==> src/rtl/minibus_arbiter_rr_if.sv <==
// Channel-side request/response bundle and minibus master signals of the arbiter.
// master = arbiter side, slave = requesting channels plus minibus slave.
interface minibus_arbiter_rr_if #(
   parameter int NUM_CH = 2,
   parameter int ADDR_W = 32,
   parameter int DATA_W = 32
);
   localparam int ID_W = (NUM_CH > 1) ? $clog2(NUM_CH) : 1;

   logic [NUM_CH-1:0]        ch_ren;
   logic [NUM_CH-1:0]        ch_wen;
   logic [NUM_CH*ADDR_W-1:0] ch_addr;
   logic [NUM_CH*DATA_W-1:0] ch_wdata;
   logic [NUM_CH*2-1:0]      ch_width;
   logic [NUM_CH-1:0]        ch_hit;
   logic [NUM_CH-1:0]        ch_err;
   logic [DATA_W-1:0]        ch_rdata;
   logic                     bus_ren;
   logic                     bus_wen;
   logic [ADDR_W-1:0]        bus_addr;
   logic [DATA_W-1:0]        bus_wdata;
   logic [1:0]               bus_width;
   logic                     bus_ack;
   logic                     bus_err;
   logic [DATA_W-1:0]        bus_rdata;
   logic [ID_W-1:0]          grant_id;

   modport master (
      input  ch_ren, ch_wen, ch_addr, ch_wdata, ch_width,
      input  bus_ack, bus_err, bus_rdata,
      output ch_hit, ch_err, ch_rdata,
      output bus_ren, bus_wen, bus_addr, bus_wdata, bus_width, grant_id
   );

   modport slave (
      output ch_ren, ch_wen, ch_addr, ch_wdata, ch_width,
      output bus_ack, bus_err, bus_rdata,
      input  ch_hit, ch_err, ch_rdata,
      input  bus_ren, bus_wen, bus_addr, bus_wdata, bus_width, grant_id
   );
endinterface

==> src/rtl/minibus_arbiter_rr.sv <==
// N-channel minibus master arbiter: fixed or round-robin grant, one registered bus
// transaction at a time, bus timeout and per-channel completion/error pulses.
//
// state  | meaning
// S_IDLE | no transaction; winner latched on the edge leaving this state
// S_BUSY | strobe asserted, waiting for bus_ack or timeout
// S_DONE | ch_hit/ch_err/ch_rdata presented for one cycle
module minibus_arbiter_rr #(
   parameter int NUM_CH      = 2,
   parameter int ADDR_W      = 32,
   parameter int DATA_W      = 32,
   parameter int RR_MODE     = 1,
   parameter int TIMEOUT_CYC = 16
) (
   input logic                  CLK,
   input logic                  nRST,
   minibus_arbiter_rr_if.master mb
);
   localparam int ID_W = (NUM_CH > 1) ? $clog2(NUM_CH) : 1;
   localparam int TO_W = (TIMEOUT_CYC > 1) ? $clog2(TIMEOUT_CYC) : 1;
   localparam logic [TO_W-1:0] TO_LOAD = (TIMEOUT_CYC > 0) ? TO_W'(TIMEOUT_CYC - 1) : '0;

   typedef enum logic [1:0] {S_IDLE, S_BUSY, S_DONE} state_t;

   state_t              r_state;
   state_t              w_state_nxt;
   logic [NUM_CH-1:0]   w_req;
   logic                w_any_req;
   logic                w_found;
   int                  w_idx;
   logic [ID_W-1:0]     w_win;
   logic                w_win_wr;
   logic [ID_W-1:0]     w_rr_nxt;
   logic                w_timeout;
   logic [NUM_CH-1:0]   w_grant_oh;

   logic [ID_W-1:0]     r_rr_ptr;
   logic [ID_W-1:0]     r_grant;
   logic [TO_W-1:0]     r_cnt;
   logic                r_bus_ren;
   logic                r_bus_wen;
   logic [ADDR_W-1:0]   r_addr;
   logic [DATA_W-1:0]   r_wdata;
   logic [1:0]          r_width;
   logic [NUM_CH-1:0]   r_hit;
   logic [NUM_CH-1:0]   r_err;
   logic [DATA_W-1:0]   r_rdata;

   assign w_req      = mb.ch_ren | mb.ch_wen;
   assign w_any_req  = |w_req;
   assign w_win_wr   = mb.ch_wen[w_win];
   assign w_rr_nxt   = (w_win == ID_W'(NUM_CH - 1)) ? '0 : w_win + ID_W'(1);
   assign w_timeout  = (TIMEOUT_CYC != 0) && (r_cnt == '0);
   assign w_grant_oh = {{(NUM_CH-1){1'b0}}, 1'b1} << r_grant;

   always_comb begin
      w_win   = '0;
      w_found = 1'b0;
      w_idx   = 0;
      if (RR_MODE == 0) begin
         for (int k = NUM_CH - 1; k >= 0; k--)
            if (w_req[k]) w_win = ID_W'(k);
      end else begin
         // scan starts at the pointer and wraps past the top channel
         for (int k = 0; k < NUM_CH; k++) begin
            w_idx = int'(r_rr_ptr) + k;
            if (w_idx >= NUM_CH) w_idx = w_idx - NUM_CH;
            if (!w_found && w_req[w_idx]) begin
               w_found = 1'b1;
               w_win   = ID_W'(w_idx);
            end
         end
      end
   end

   always_ff @(posedge CLK or negedge nRST) begin
      if (!nRST) r_state <= S_IDLE;
      else       r_state <= w_state_nxt;
   end

   always_comb begin
      w_state_nxt = r_state;
      case (r_state)
         S_IDLE:  if (w_any_req) w_state_nxt = S_BUSY;
         S_BUSY:  if (mb.bus_ack || w_timeout) w_state_nxt = S_DONE;
         S_DONE:  w_state_nxt = S_IDLE;
         default: w_state_nxt = S_IDLE;
      endcase
   end

   always_ff @(posedge CLK or negedge nRST) begin
      if (!nRST) begin
         r_rr_ptr  <= '0;
         r_grant   <= '0;
         r_cnt     <= '0;
         r_bus_ren <= 1'b0;
         r_bus_wen <= 1'b0;
         r_addr    <= '0;
         r_wdata   <= '0;
         r_width   <= '0;
         r_hit     <= '0;
         r_err     <= '0;
         r_rdata   <= '0;
      end else begin
         r_hit   <= '0;
         r_err   <= '0;
         r_rdata <= '0;
         case (r_state)
            S_IDLE: begin
               if (w_any_req) begin
                  r_grant   <= w_win;
                  r_rr_ptr  <= w_rr_nxt;
                  r_cnt     <= TO_LOAD;
                  r_bus_ren <= ~w_win_wr;
                  r_bus_wen <= w_win_wr;
                  r_addr    <= mb.ch_addr[w_win*ADDR_W +: ADDR_W];
                  r_wdata   <= mb.ch_wdata[w_win*DATA_W +: DATA_W];
                  r_width   <= mb.ch_width[w_win*2 +: 2];
               end
            end
            S_BUSY: begin
               if (mb.bus_ack || w_timeout) begin
                  // ack outranks a timeout landing in the same cycle
                  r_bus_ren <= 1'b0;
                  r_bus_wen <= 1'b0;
                  r_hit     <= w_grant_oh;
                  r_err     <= mb.bus_ack ? ({NUM_CH{mb.bus_err}} & w_grant_oh) : w_grant_oh;
                  r_rdata   <= (mb.bus_ack && r_bus_ren) ? mb.bus_rdata : '0;
               end else begin
                  r_cnt <= r_cnt - TO_W'(1);
               end
            end
            default: ;
         endcase
      end
   end

   assign mb.bus_ren   = r_bus_ren;
   assign mb.bus_wen   = r_bus_wen;
   assign mb.bus_addr  = r_addr;
   assign mb.bus_wdata = r_wdata;
   assign mb.bus_width = r_width;
   assign mb.ch_hit    = r_hit;
   assign mb.ch_err    = r_err;
   assign mb.ch_rdata  = r_rdata;
   assign mb.grant_id  = r_grant;
endmodule
==> src/flat_wrapper.sv <==
// flat-port wrapper written by rule: the top's interface ports become plain ports
module minibus_arbiter_rr_flat 
#(
   parameter int NUM_CH      = 2,
   parameter int ADDR_W      = 32,
   parameter int DATA_W      = 32,
   parameter int RR_MODE     = 1,
   parameter int TIMEOUT_CYC = 16
)
  (CLK, nRST, mb_ch_ren, mb_ch_wen, mb_ch_addr, mb_ch_wdata, mb_ch_width, mb_bus_ack, mb_bus_err, mb_bus_rdata, mb_ch_hit, mb_ch_err, mb_ch_rdata, mb_bus_ren, mb_bus_wen, mb_bus_addr, mb_bus_wdata, mb_bus_width, mb_grant_id);
  minibus_arbiter_rr_if #(.NUM_CH(NUM_CH), .ADDR_W(ADDR_W), .DATA_W(DATA_W)) mb_i ();
  input logic CLK;
  input logic nRST;
  input wire logic [$bits(mb_i.ch_ren)-1:0] mb_ch_ren;
  input wire logic [$bits(mb_i.ch_wen)-1:0] mb_ch_wen;
  input wire logic [$bits(mb_i.ch_addr)-1:0] mb_ch_addr;
  input wire logic [$bits(mb_i.ch_wdata)-1:0] mb_ch_wdata;
  input wire logic [$bits(mb_i.ch_width)-1:0] mb_ch_width;
  input wire logic [$bits(mb_i.bus_ack)-1:0] mb_bus_ack;
  input wire logic [$bits(mb_i.bus_err)-1:0] mb_bus_err;
  input wire logic [$bits(mb_i.bus_rdata)-1:0] mb_bus_rdata;
  output wire logic [$bits(mb_i.ch_hit)-1:0] mb_ch_hit;
  output wire logic [$bits(mb_i.ch_err)-1:0] mb_ch_err;
  output wire logic [$bits(mb_i.ch_rdata)-1:0] mb_ch_rdata;
  output wire logic [$bits(mb_i.bus_ren)-1:0] mb_bus_ren;
  output wire logic [$bits(mb_i.bus_wen)-1:0] mb_bus_wen;
  output wire logic [$bits(mb_i.bus_addr)-1:0] mb_bus_addr;
  output wire logic [$bits(mb_i.bus_wdata)-1:0] mb_bus_wdata;
  output wire logic [$bits(mb_i.bus_width)-1:0] mb_bus_width;
  output wire logic [$bits(mb_i.grant_id)-1:0] mb_grant_id;
  assign mb_i.ch_ren = mb_ch_ren;
  assign mb_i.ch_wen = mb_ch_wen;
  assign mb_i.ch_addr = mb_ch_addr;
  assign mb_i.ch_wdata = mb_ch_wdata;
  assign mb_i.ch_width = mb_ch_width;
  assign mb_i.bus_ack = mb_bus_ack;
  assign mb_i.bus_err = mb_bus_err;
  assign mb_i.bus_rdata = mb_bus_rdata;
  assign mb_ch_hit = mb_i.ch_hit;
  assign mb_ch_err = mb_i.ch_err;
  assign mb_ch_rdata = mb_i.ch_rdata;
  assign mb_bus_ren = mb_i.bus_ren;
  assign mb_bus_wen = mb_i.bus_wen;
  assign mb_bus_addr = mb_i.bus_addr;
  assign mb_bus_wdata = mb_i.bus_wdata;
  assign mb_bus_width = mb_i.bus_width;
  assign mb_grant_id = mb_i.grant_id;
  minibus_arbiter_rr #(.NUM_CH(NUM_CH), .ADDR_W(ADDR_W), .DATA_W(DATA_W), .RR_MODE(RR_MODE), .TIMEOUT_CYC(TIMEOUT_CYC)) u_core (.CLK(CLK), .nRST(nRST), .mb(mb_i));
endmodule
==> config.mk <==
export PLATFORM = asap7
export DESIGN_NAME = minibus_arbiter_rr_flat
export DESIGN_NICKNAME = d
export VERILOG_FILES = /design/src/rtl/minibus_arbiter_rr_if.sv /design/src/rtl/minibus_arbiter_rr.sv /design/src/flat_wrapper.sv
export SDC_FILE = /design/constraint.sdc
export NUM_CORES = 1
export LEC_CHECK = 0
export BUFFER_PORTS_ARGS = -buffer_cell BUFx4_ASAP7_75t_R
export CORE_ASPECT_RATIO = 0.9
export CORE_UTILIZATION = 53
export CORNER = WC
export CTS_CLUSTER_DIAMETER = 8
export DETAILED_ROUTE_END_ITERATION = 12
export PLACE_DENSITY = 0.87
export SYNTH_ARGS = -nofsm -noshare
export SYNTH_HDL_FRONTEND = slang
export SYNTH_SLANG_ARGS = --single-unit
==> constraint.sdc <==
# times in ps, capacitances in fF
create_clock -name CLK -period 1020 [get_ports CLK]
set_input_delay 204 -clock CLK [delete_from_list [all_inputs] [get_ports CLK]]
set_output_delay 204 -clock CLK [all_outputs]
set_load 5 [all_outputs]
==> metrics.cfg, run 1 <==
[timing]
skew_ps = 8.47
layout_setup_ws_ps = 412
timing.max_slew.rel_slack = 0.227
finalWorstPathRequiredPeriod_ps = 608
fmax_mhz = 1640
setup_viol = 0
tns_ps = 0
timing_max_transition_violations_final = 0
tightestPinTransition_ps = 247
unrepaired_setup_endpoints_after_global_routing = false
hold_violations = 0
layout_worst_path_cycle_share = 0.597

[cts]
htreeDepth = 3
cts.sinks = 112
holdBufCountCts = 0
cts_inserted_buffers = 9
clock_pin_slew_worst_setup_and_hold_paths_ps = 51
insertion_delay_ps = 100
clock-root-buffer = BUFx4_ASAP7_75t_R
clock_tree_from_tritoncts = done
number_of_gates_resized_after_cts = 0
cts.repair_timing.setup_buffer_count = 0
cts_buffer_depth = 2

[synthesis]
synth_fa_ha_area_frac = 0
combined_area_of_all_synthesized_cells_um2 = 78.8
seq_area_frac_synth = 0.539
synth_async_sr_flop_share = 1.00
synth_largest_type_area_fraction = 0.539
synth_top_flop_cell = DFFASRHQNx1_ASAP7_75t_R
ys_ff_latch = 112
synth_comb_area_leader = compound AO/OA/AOI/OAI gates
synth.top_cells.by_area = DFFASRHQNx1_ASAP7_75t_R, OA22x2_ASAP7_75t_R, AND2x2_ASAP7_75t_R
yosys.cell_types.count = 25
compound_gate_portion_of_the_synthesized_area = 0.220
yosys.area.top_type = DFFASRHQNx1_ASAP7_75t_R
synth_warnings = 1
synthesis.area_per_instance_um2 = 0.149
share_of_synthesized_cell_area_in_and_or_nand_and_nor_gates = 0.136
post_synthesis_xor_xnor_area_fraction = 0
cell_types_with_the_highest_counts_after_synthesis = INVx1_ASAP7_75t_R, DFFASRHQNx1_ASAP7_75t_R, AND2x2_ASAP7_75t_R
number_of_instances_in_the_synthesized_netlist = 528
yosys.cell_count.top_type = INVx1_ASAP7_75t_R

[drt]
length_of_the_first_detailed_routing_pass_in_iterations = 3
m3_length_um = 964
via_count = 6203
route.layer.m2.wl_um = 589
drt-vias-per-instance = 6.28
detail_route.wl_per_cell_um = 1.98
detail-route-antenna-nets = 0
dr_wl_m4_um = 203
drtIter0Drc = 192
remaining_drc_errors = 0
totalWireLength_um = 1960

[placed_design]
gpl.final_weighted_congestion = 0.566
pre_cts_ws_ps = 318
numPortBuffers = 276
place.detailed.hpwl_um = 1550

[floorplan]
fp.dieW_um = 14.8
initial_utilization = 0.543
fp.coreArea_um2 = 145
floorplan_row_count = 42
fp.dieArea_um2 = 201
floorplan.die.height_um = 13.6
ioPinCount = 277

[worst_setup_path]
critical-path-max-stage-delay_ps = 140
worstPathMaxFanout = 36
required_time_at_the_endpoint_of_the_critical_path_ps = 1090
endpoint_kind = flip-flop
worstPathCellList = BUFx4, OR4x2, NAND3x2, BUFx2, AO21x1, OA22x2
timing.critical_path.arrival_ps = 679
critical_path.top_delay_family = simple AND/OR/NAND/NOR gates
critical_path.n_buffers_inverters = 2
critical_setup_path_class = input port to flip-flop
crit_slowest_cell = BUFx2_ASAP7_75t_R
crit_path_start_kind = input port

[run_status]
run_status = finished, final reports clean

[cells_and_area]
share_of_layout_cells_above_drive_strength_1 = 0.529
num-nets-final = 1071
fillers = 719
diodes = 0
synthToLayoutAreaGrowth_pct = 44.7

[grt]
groute.usage.overall = 0.120
grt_first_pass_wirelength_um = 3070
grt_pass1_vias = 6297
total_grt_overflow = 0
largest_net_degree_at_the_start_of_global_routing = 74

[flow_run]
drv_cap = 0

[power_and_ir_drop]
areal_power_density_over_the_cells_nw_per_um2 = 4720
max-vdd-ir-drop_uv = 1740
p_leak_nw = 1250

[worst_hold_path]
min_path_type = flip-flop to flip-flop

==> report_power, final <==
part,total [mW],internal (mW),switching (mW)
Sequential,0.164,0.149,0.0141
Clock,0.0549,0.0189,0.0359
Combinational,0.319,0.153,0.166
==> state kept, by name (all words and copies together), names as in the netlist, 2 cells and up <==
signal,count
u_core.mb.bus_addr,32
u_core.mb.bus_wdata,32
u_core.mb.ch_rdata,32
u_core.r_cnt,4
u_core.mb.bus_width,2
u_core.mb.ch_err,2
u_core.mb.ch_hit,2
u_core.r_state,2
==> routing by layer <==
layer	track usage	share of wire	vias to the layer above
M7	0	0	-
M6	0	0	0
M5	0.0715	0.10	0
M4	0.0432	0.10	201
M3	0.249	0.49	496
M2	0.228	0.30	3202
M1	-	-	2304
==> cells in the final DEF, fill, tap and decap left out, types with 4 or more instances in the layout <==
cell | Yosys | layout
AND2x2_ASAP7_75t_R | 100 | 100
AO21x1_ASAP7_75t_R | 69 | 69
BUFx4_ASAP7_75t_R | 0 | 285
DFFASRHQNx1_ASAP7_75t_R | 112 | 112
INVx1_ASAP7_75t_R | 115 | 115
NAND2x1_ASAP7_75t_R | 4 | 4
OA21x2_ASAP7_75t_R | 8 | 8
OA22x2_ASAP7_75t_R | 67 | 67
OAI21x1_ASAP7_75t_R | 4 | 4
TIEHIx1_ASAP7_75t_R | 1 | 112
==> worst register-to-register path, stage by stage, from the launching register on <==
cell and delay (ps):
DFFASRHQNx1_ASAP7_75t_R 145, NAND3x2_ASAP7_75t_R 123, BUFx2_ASAP7_75t_R 144, AO21x1_ASAP7_75t_R 73
OA22x2_ASAP7_75t_R 34
==> path summary, 6_finish.rpt <==
path	from	to	slack [ps]	depth (start not counted)
min in group asynchronous	nRST	u_core.mb.bus_addr[6]	135	1
max	mb_ch_wen[0]	u_core.mb.bus_addr[17]	412	6
min reg2reg	u_core.mb.grant_id	u_core.mb.grant_id	89	1
max reg2reg	u_core.r_state[1]	u_core.mb.bus_addr[17]	474	4
min	u_core.mb.grant_id	u_core.mb.grant_id	89	1
max in group asynchronous	nRST	u_core.mb.bus_addr[19]	638	2
==> logic make-up after synthesis <==
| group | after synthesis |
|---|---|
| compound gates | 150 |
| buf+inv | 148 |
| flops | 112 |
| simple gates | 117 |
| other cells | 1 |
==> stage by stage <==
step                instances  total power, mW  utilization  cell area (um2)  hold WS, ps
detailed placement        972            0.487        0.768              112         90.3
global placement          972            0.481        0.768              112         89.1
global route              988            0.556        0.785              114         92.9
finish                    988            0.538        0.785              114         89.4
CTS                       988            0.540        0.785              114         89.3
floorplan                 639            0.400            -             83.6         83.9
==> cell type report <==
| type | instances | area, um2 | share of cell area |
|---|---|---|---|
| tie cells | 112 | 4.90 | 0.0430 |
| flip-flops and latches | 112 | 42.5 | 0.373 |
| well taps | 84 | 2.45 | 0.0215 |
| clock inverters | 6 | 1.33 | 0.0116 |
| repair buffers | 282 | 28.7 | 0.252 |
| inverters | 115 | 5.03 | 0.0442 |
| multi-input cells | 267 | 28.0 | 0.246 |
| clock buffers | 10 | 1.09 | 0.00960 |
Power figures use the tool's default switching activity.
==> run 2, diff against run 1 <==
- CORE_UTILIZATION: 53 -> 44
- PLACE_DENSITY: 0.87 -> 0.77
- clock period: 1020 -> 515 ps (I/O delays scaled with it)
==> run 2 against run 1 <==
  * Final area rose by 0.37%
  * Setup slack got worse by 320 ps
  * Critical path depth fell by 3
  * Sequential share of layout area fell by 0.14 points
  * Via count rose by 0.82%
  * Register-to-register slack got worse by 380 ps
  * Critical endpoint is now u_core.mb.bus_wdata[5]
==> metrics.cfg, run 2 (same netlist as run 1, synthesis figures left out) <==
[run_status]
run_status = finished, final reports clean

[floorplan]
floorplan_row_count = 46
fp.dieArea_um2 = 237
fp.dieW_um = 16.1
fp.coreArea_um2 = 174
initial_utilization = 0.452
ioPinCount = 277
floorplan.die.height_um = 14.7

[worst_setup_path]
critical_setup_path_class = flip-flop to flip-flop
crit_path_start_kind = flip-flop
required_time_at_the_endpoint_of_the_critical_path_ps = 586
timing.critical_path.arrival_ps = 495
timing.critical_path.from = u_core.r_state[1]
crit_slowest_cell = DFFASRHQNx1_ASAP7_75t_R
worstPathCellList = AND3x1, BUFx2, OA22x2
reg2reg_from = u_core.r_state[1]
endpoint_kind = flip-flop
worstPathMaxFanout = 30
critical-path-max-stage-delay_ps = 135

[placed_design]
post-place-cells = 985
gpl.final_weighted_congestion = 0.588
numPortBuffers = 276
place.detailed.hpwl_um = 1600

[cts]
cts_buffer_depth = 2
cts.sinks = 112
clock_tree_from_tritoncts = done
clock-root-buffer = BUFx4_ASAP7_75t_R
number_of_gates_resized_after_cts = 0
clock_pin_slew_worst_setup_and_hold_paths_ps = 50
htreeDepth = 3
holdBufCountCts = 0
cts_inserted_buffers = 9
cts.repair_timing.setup_buffer_count = 0
insertion_delay_ps = 98

[timing]
timing_max_transition_violations_final = 0
fin_worst_hold_slack_ps = 13.8
timing.max_slew.rel_slack = 0.442
layout_worst_path_cycle_share = 0.825
skew_ps = 7.31
tightestPinTransition_ps = 179
tns_ps = 0
fmax_mhz = 2350
finalWorstPathRequiredPeriod_ps = 425
unrepaired_setup_endpoints_after_global_routing = false
setup_viol = 0
hold_violations = 0

[drt]
detail-route-antenna-nets = 0
remaining_drc_errors = 0
drtIter0Drc = 178
drt-vias-per-instance = 6.25
via_count = 6254
totalWireLength_um = 2040
detail_route.wl_per_cell_um = 2.04
length_of_the_first_detailed_routing_pass_in_iterations = 4

[power_and_ir_drop]
areal_power_density_over_the_cells_nw_per_um2 = 9240
max-vdd-ir-drop_uv = 4010
p_leak_nw = 1260

[cells_and_area]
diodes = 0
fin_cells = 1001
num-nets-final = 1076
most_common_cell_after_layout_fill_and_taps_aside = BUFx4_ASAP7_75t_R
fillers = 893
mostFrequentLayoutCells = BUFx4_ASAP7_75t_R, INVx1_ASAP7_75t_R, DFFASRHQNx1_ASAP7_75t_R, TIEHIx1_ASAP7_75t_R, AND2x2_ASAP7_75t_R
synthToLayoutAreaGrowth_pct = 45.2
share_of_layout_cells_above_drive_strength_1 = 0.531

[grt]
grt_pass1_vias = 6195
total_grt_overflow = 0
groute.usage.overall = 0.106
grt_first_pass_wirelength_um = 3180
largest_net_degree_at_the_start_of_global_routing = 68

[worst_hold_path]
min_path_type = input port to async pin

[flow_run]
drv_cap = 0

run 2: path summary, 6_finish.rpt:
check	end	slack, ps	depth (start not counted)
min in group CLK	u_core.mb.ch_rdata[18]	36	2
min	u_core.mb.bus_addr[8]	14	1
max reg2reg	u_core.mb.bus_wdata[5]	90	3
min reg2reg	u_core.mb.grant_id	88	1
max	u_core.mb.bus_wdata[5]	90	3
max in group asynchronous	u_core.mb.bus_wdata[0]	329	2
run 2: per-stage QoR:
stage,area (um2),utilization,setup slack [ps],total power [mW]
after CTS,114,0.656,90.9,1.06
after floorplan,83.6,-,142,0.792
after global routing,114,0.656,71.6,1.09
final,114,0.656,90.3,1.06
after global placement,112,0.644,67.2,0.954
after detailed placement,112,0.644,65.2,0.962
run 2: worst max-delay path: cells and delay by family, from the launching register on:
kind	cells	cell delay [ps]
flip-flops	1	135
AO/OA/AOI/OAI	1	66
buffers and inverters	1	107
AND/OR/NAND/NOR	1	78
run 2: layout make-up:
class	count	area [um2]	area share
Tie cell	112	4.90	0.0428
Inverter	115	5.03	0.0440
Timing Repair Buffer	287	29.2	0.256
Multi-Input combinational cell	267	28.0	0.245
Clock inverter	6	1.05	0.00918
Tap cell	92	2.68	0.0235
Sequential cell	112	42.5	0.371
Clock buffer	10	0.991	0.00867
run 2: metal layers:
| layer | vias to the layer above | wire [um] | part of all wire | track usage |
|---|---|---|---|---|
| M1 | 2314 | - | - | - |
| M2 | 3264 | 704 | 0.34 | 0.230 |
| M3 | 509 | 936 | 0.46 | 0.202 |
| M4 | 167 | 243 | 0.12 | 0.0449 |
| M5 | 0 | 158 | 0.077 | 0.0475 |
| M6 | 0 | 0 | 0 | 0 |
| M7 | - | 0 | 0 | 0 |
run 2: power breakdown:
group	switching [mW]	internal, mW
Combinational	0.328	0.302
Sequential	0.0270	0.296
Clock	0.0697	0.0329
==> run 3, diff against run 2 <==
- clock period: 515 -> 370 ps (I/O delays scaled with it)
==> run 3 against run 2 <==
  * Final area up 3.7%
  * Hold slack worse by 0.58 ps
  * Via count up 3.3%
  * First-iteration DRC count down 43%
  * Clock skew up 0.29 ps
  * Global-route usage up 0.16 points
  * Power up 43%
  * Core utilization up 2.4 points
  * Largest cell class unchanged
  * Highest routed layer unchanged
==> metrics.cfg, run 3 (same netlist as run 1, synthesis figures left out) <==
[run_status]
run_status = finished, final reports clean

[drt]
detail-route-antenna-nets = 0
length_of_the_first_detailed_routing_pass_in_iterations = 3
drtIter0Drc = 102
drt-vias-per-instance = 6.15
via_count = 6461
totalWireLength_um = 2090
detail_route.wl_per_cell_um = 1.99
remaining_drc_errors = 0

[worst_setup_path]
endpoint_kind = flip-flop
crit_path_start_kind = flip-flop
critical_setup_path_class = flip-flop to flip-flop
required_time_at_the_endpoint_of_the_critical_path_ps = 442
timing.critical_path.arrival_ps = 429
worstPathMaxFanout = 32

[flow_run]
drv_cap = 0

[timing]
setup_viol = 0
fin_worst_hold_slack_ps = 13.2
fmax_mhz = 2800
layout_worst_path_cycle_share = 0.966
timing.max_slew.rel_slack = 0.572
finalWorstPathRequiredPeriod_ps = 357
skew_ps = 7.60
unrepaired_setup_endpoints_after_global_routing = false
hold_violations = 0
timing_max_transition_violations_final = 0
tightestPinTransition_ps = 137

[floorplan]
initial_utilization = 0.452
fp.dieW_um = 16.1
fp.dieArea_um2 = 237
floorplan.die.height_um = 14.7
floorplan_row_count = 46
fp.coreArea_um2 = 174
ioPinCount = 277

[grt]
grt_first_pass_wirelength_um = 3240
grt.m3_usage = 0.210
largest_net_degree_at_the_start_of_global_routing = 36
total_grt_overflow = 0
grt_pass1_vias = 6400
groute.usage.overall = 0.108
grt_busiest_layer = M2
m4_track_demand_over_resource = 0.0571
groute.layer.m2.usage = 0.219

[cells_and_area]
num-nets-final = 1126
share_of_layout_cells_above_drive_strength_1 = 0.557
most_common_cell_after_layout_fill_and_taps_aside = BUFx4_ASAP7_75t_R
diodes = 0
final_core_util = 0.680
synthToLayoutAreaGrowth_pct = 50.6
mostFrequentLayoutCells = BUFx4_ASAP7_75t_R, INVx1_ASAP7_75t_R, DFFASRHQNx1_ASAP7_75t_R, TIEHIx1_ASAP7_75t_R, AND2x2_ASAP7_75t_R

[cts]
insertion_delay_ps = 99
clock-root-buffer = BUFx4_ASAP7_75t_R
cts_buffer_depth = 2
htreeDepth = 3
clock_pin_slew_worst_setup_and_hold_paths_ps = 49
cts_inserted_buffers = 9
clock_tree_from_tritoncts = done
cts.sinks = 112

[placed_design]
gpl.final_weighted_congestion = 0.569
numPortBuffers = 276
place.detailed.hpwl_um = 1640

[power_and_ir_drop]
power_frac_clock = 0.100
fin_total_pwr_mw = 1.51
areal_power_density_over_the_cells_nw_per_um2 = 12700
p_leak_nw = 1330
power.share.combinational = 0.605
power.switching_fraction = 0.399
power_frac_seq = 0.295
power.net_switching_mw = 0.602
power.internal_mw = 0.906
max-vdd-ir-drop_uv = 5050

[worst_hold_path]
min_path_type = input port to flip-flop

run 3: cell types whose count changed in the layout (fill, tap and decap cells not counted), sizes merged:
cell | before | now
BUF | 297 | 348
CKINVDC | 2 | 1
run 3: path summary, 6_finish.rpt:
| path | startpoint | to | slack (ps) | cells past startpoint |
|---|---|---|---|---|
| hold reg to reg | u_core.mb.bus_wen | u_core.mb.bus_wen | 101 | 2 |
| min in group asynchronous | nRST | u_core.mb.bus_addr[7] | 22 | 3 |
| hold / removal | mb_bus_err | u_core.mb.ch_err[0] | 13 | 2 |
| setup reg to reg | u_core.mb.bus_ren | u_core.mb.ch_rdata[7] | 13 | 5 |
| max in group asynchronous | nRST | u_core.mb.ch_rdata[30] | 217 | 4 |
| setup / recovery | u_core.mb.bus_ren | u_core.mb.ch_rdata[7] | 13 | 5 |
run 3: power by group through the flow:
stage | sequential, mW | clock (mW) | combinational [mW]
2_1_floorplan | 0.454 | 0 | 0.647
3_3_place_gp | 0.456 | 0 | 0.889
3_5_place_dp | 0.458 | 0 | 0.902
4_1_cts | 0.449 | 0.153 | 0.905
5_1_grt | 0.451 | 0.161 | 0.948
6_report | 0.446 | 0.150 | 0.913
run 3: layer usage:
layer  vias to the layer above  wire length [um]
M7                           -                 0
M6                           0                 0
M5                           0               152
M4                         161               276
M3                         534               987
M2                        3352               670
M1                        2414                 -
run 3: area by class of cell:
type	count	area (um2)
fillers	910	55.8
flip-flops and latches	112	42.5
repair buffers	337	33.5
multi-input cells	267	28.0
inverters	115	5.03
tie cells	112	4.90
well taps	92	2.68
clock buffers	11	1.20
clock inverters	5	0.773
run 3: critical path, stage by stage, from the launching register on:
cell,delay [ps]
DFFASRHQNx1_ASAP7_75t_R,111
INVx1_ASAP7_75t_R,32
BUFx2_ASAP7_75t_R,34
AND4x1_ASAP7_75t_R,47
BUFx5_ASAP7_75t_R,58
AND2x2_ASAP7_75t_R,43
run 3: repair_timing:
| action | in CTS | in global routing |
|---|---|---|
| setup buffers | 0 | 3 |
| gates resized for setup | 0 | 2 |
| hold endpoints to repair | 31 | 36 |
| setup endpoints to repair | 0 | 69 |
| hold buffers | 1 | 33 |
run 3: metrics by stage:
stage	std cells	area, um2	TNS (ps)	setup slack [ps]
floorplan	639	83.6	0	11.2
global placement	998	114	-1011	-20.0
detailed placement	998	114	-1262	-25.0
CTS	1015	116	0	2.02
global route	1051	119	0	0.594
finish	1051	119	0	12.7
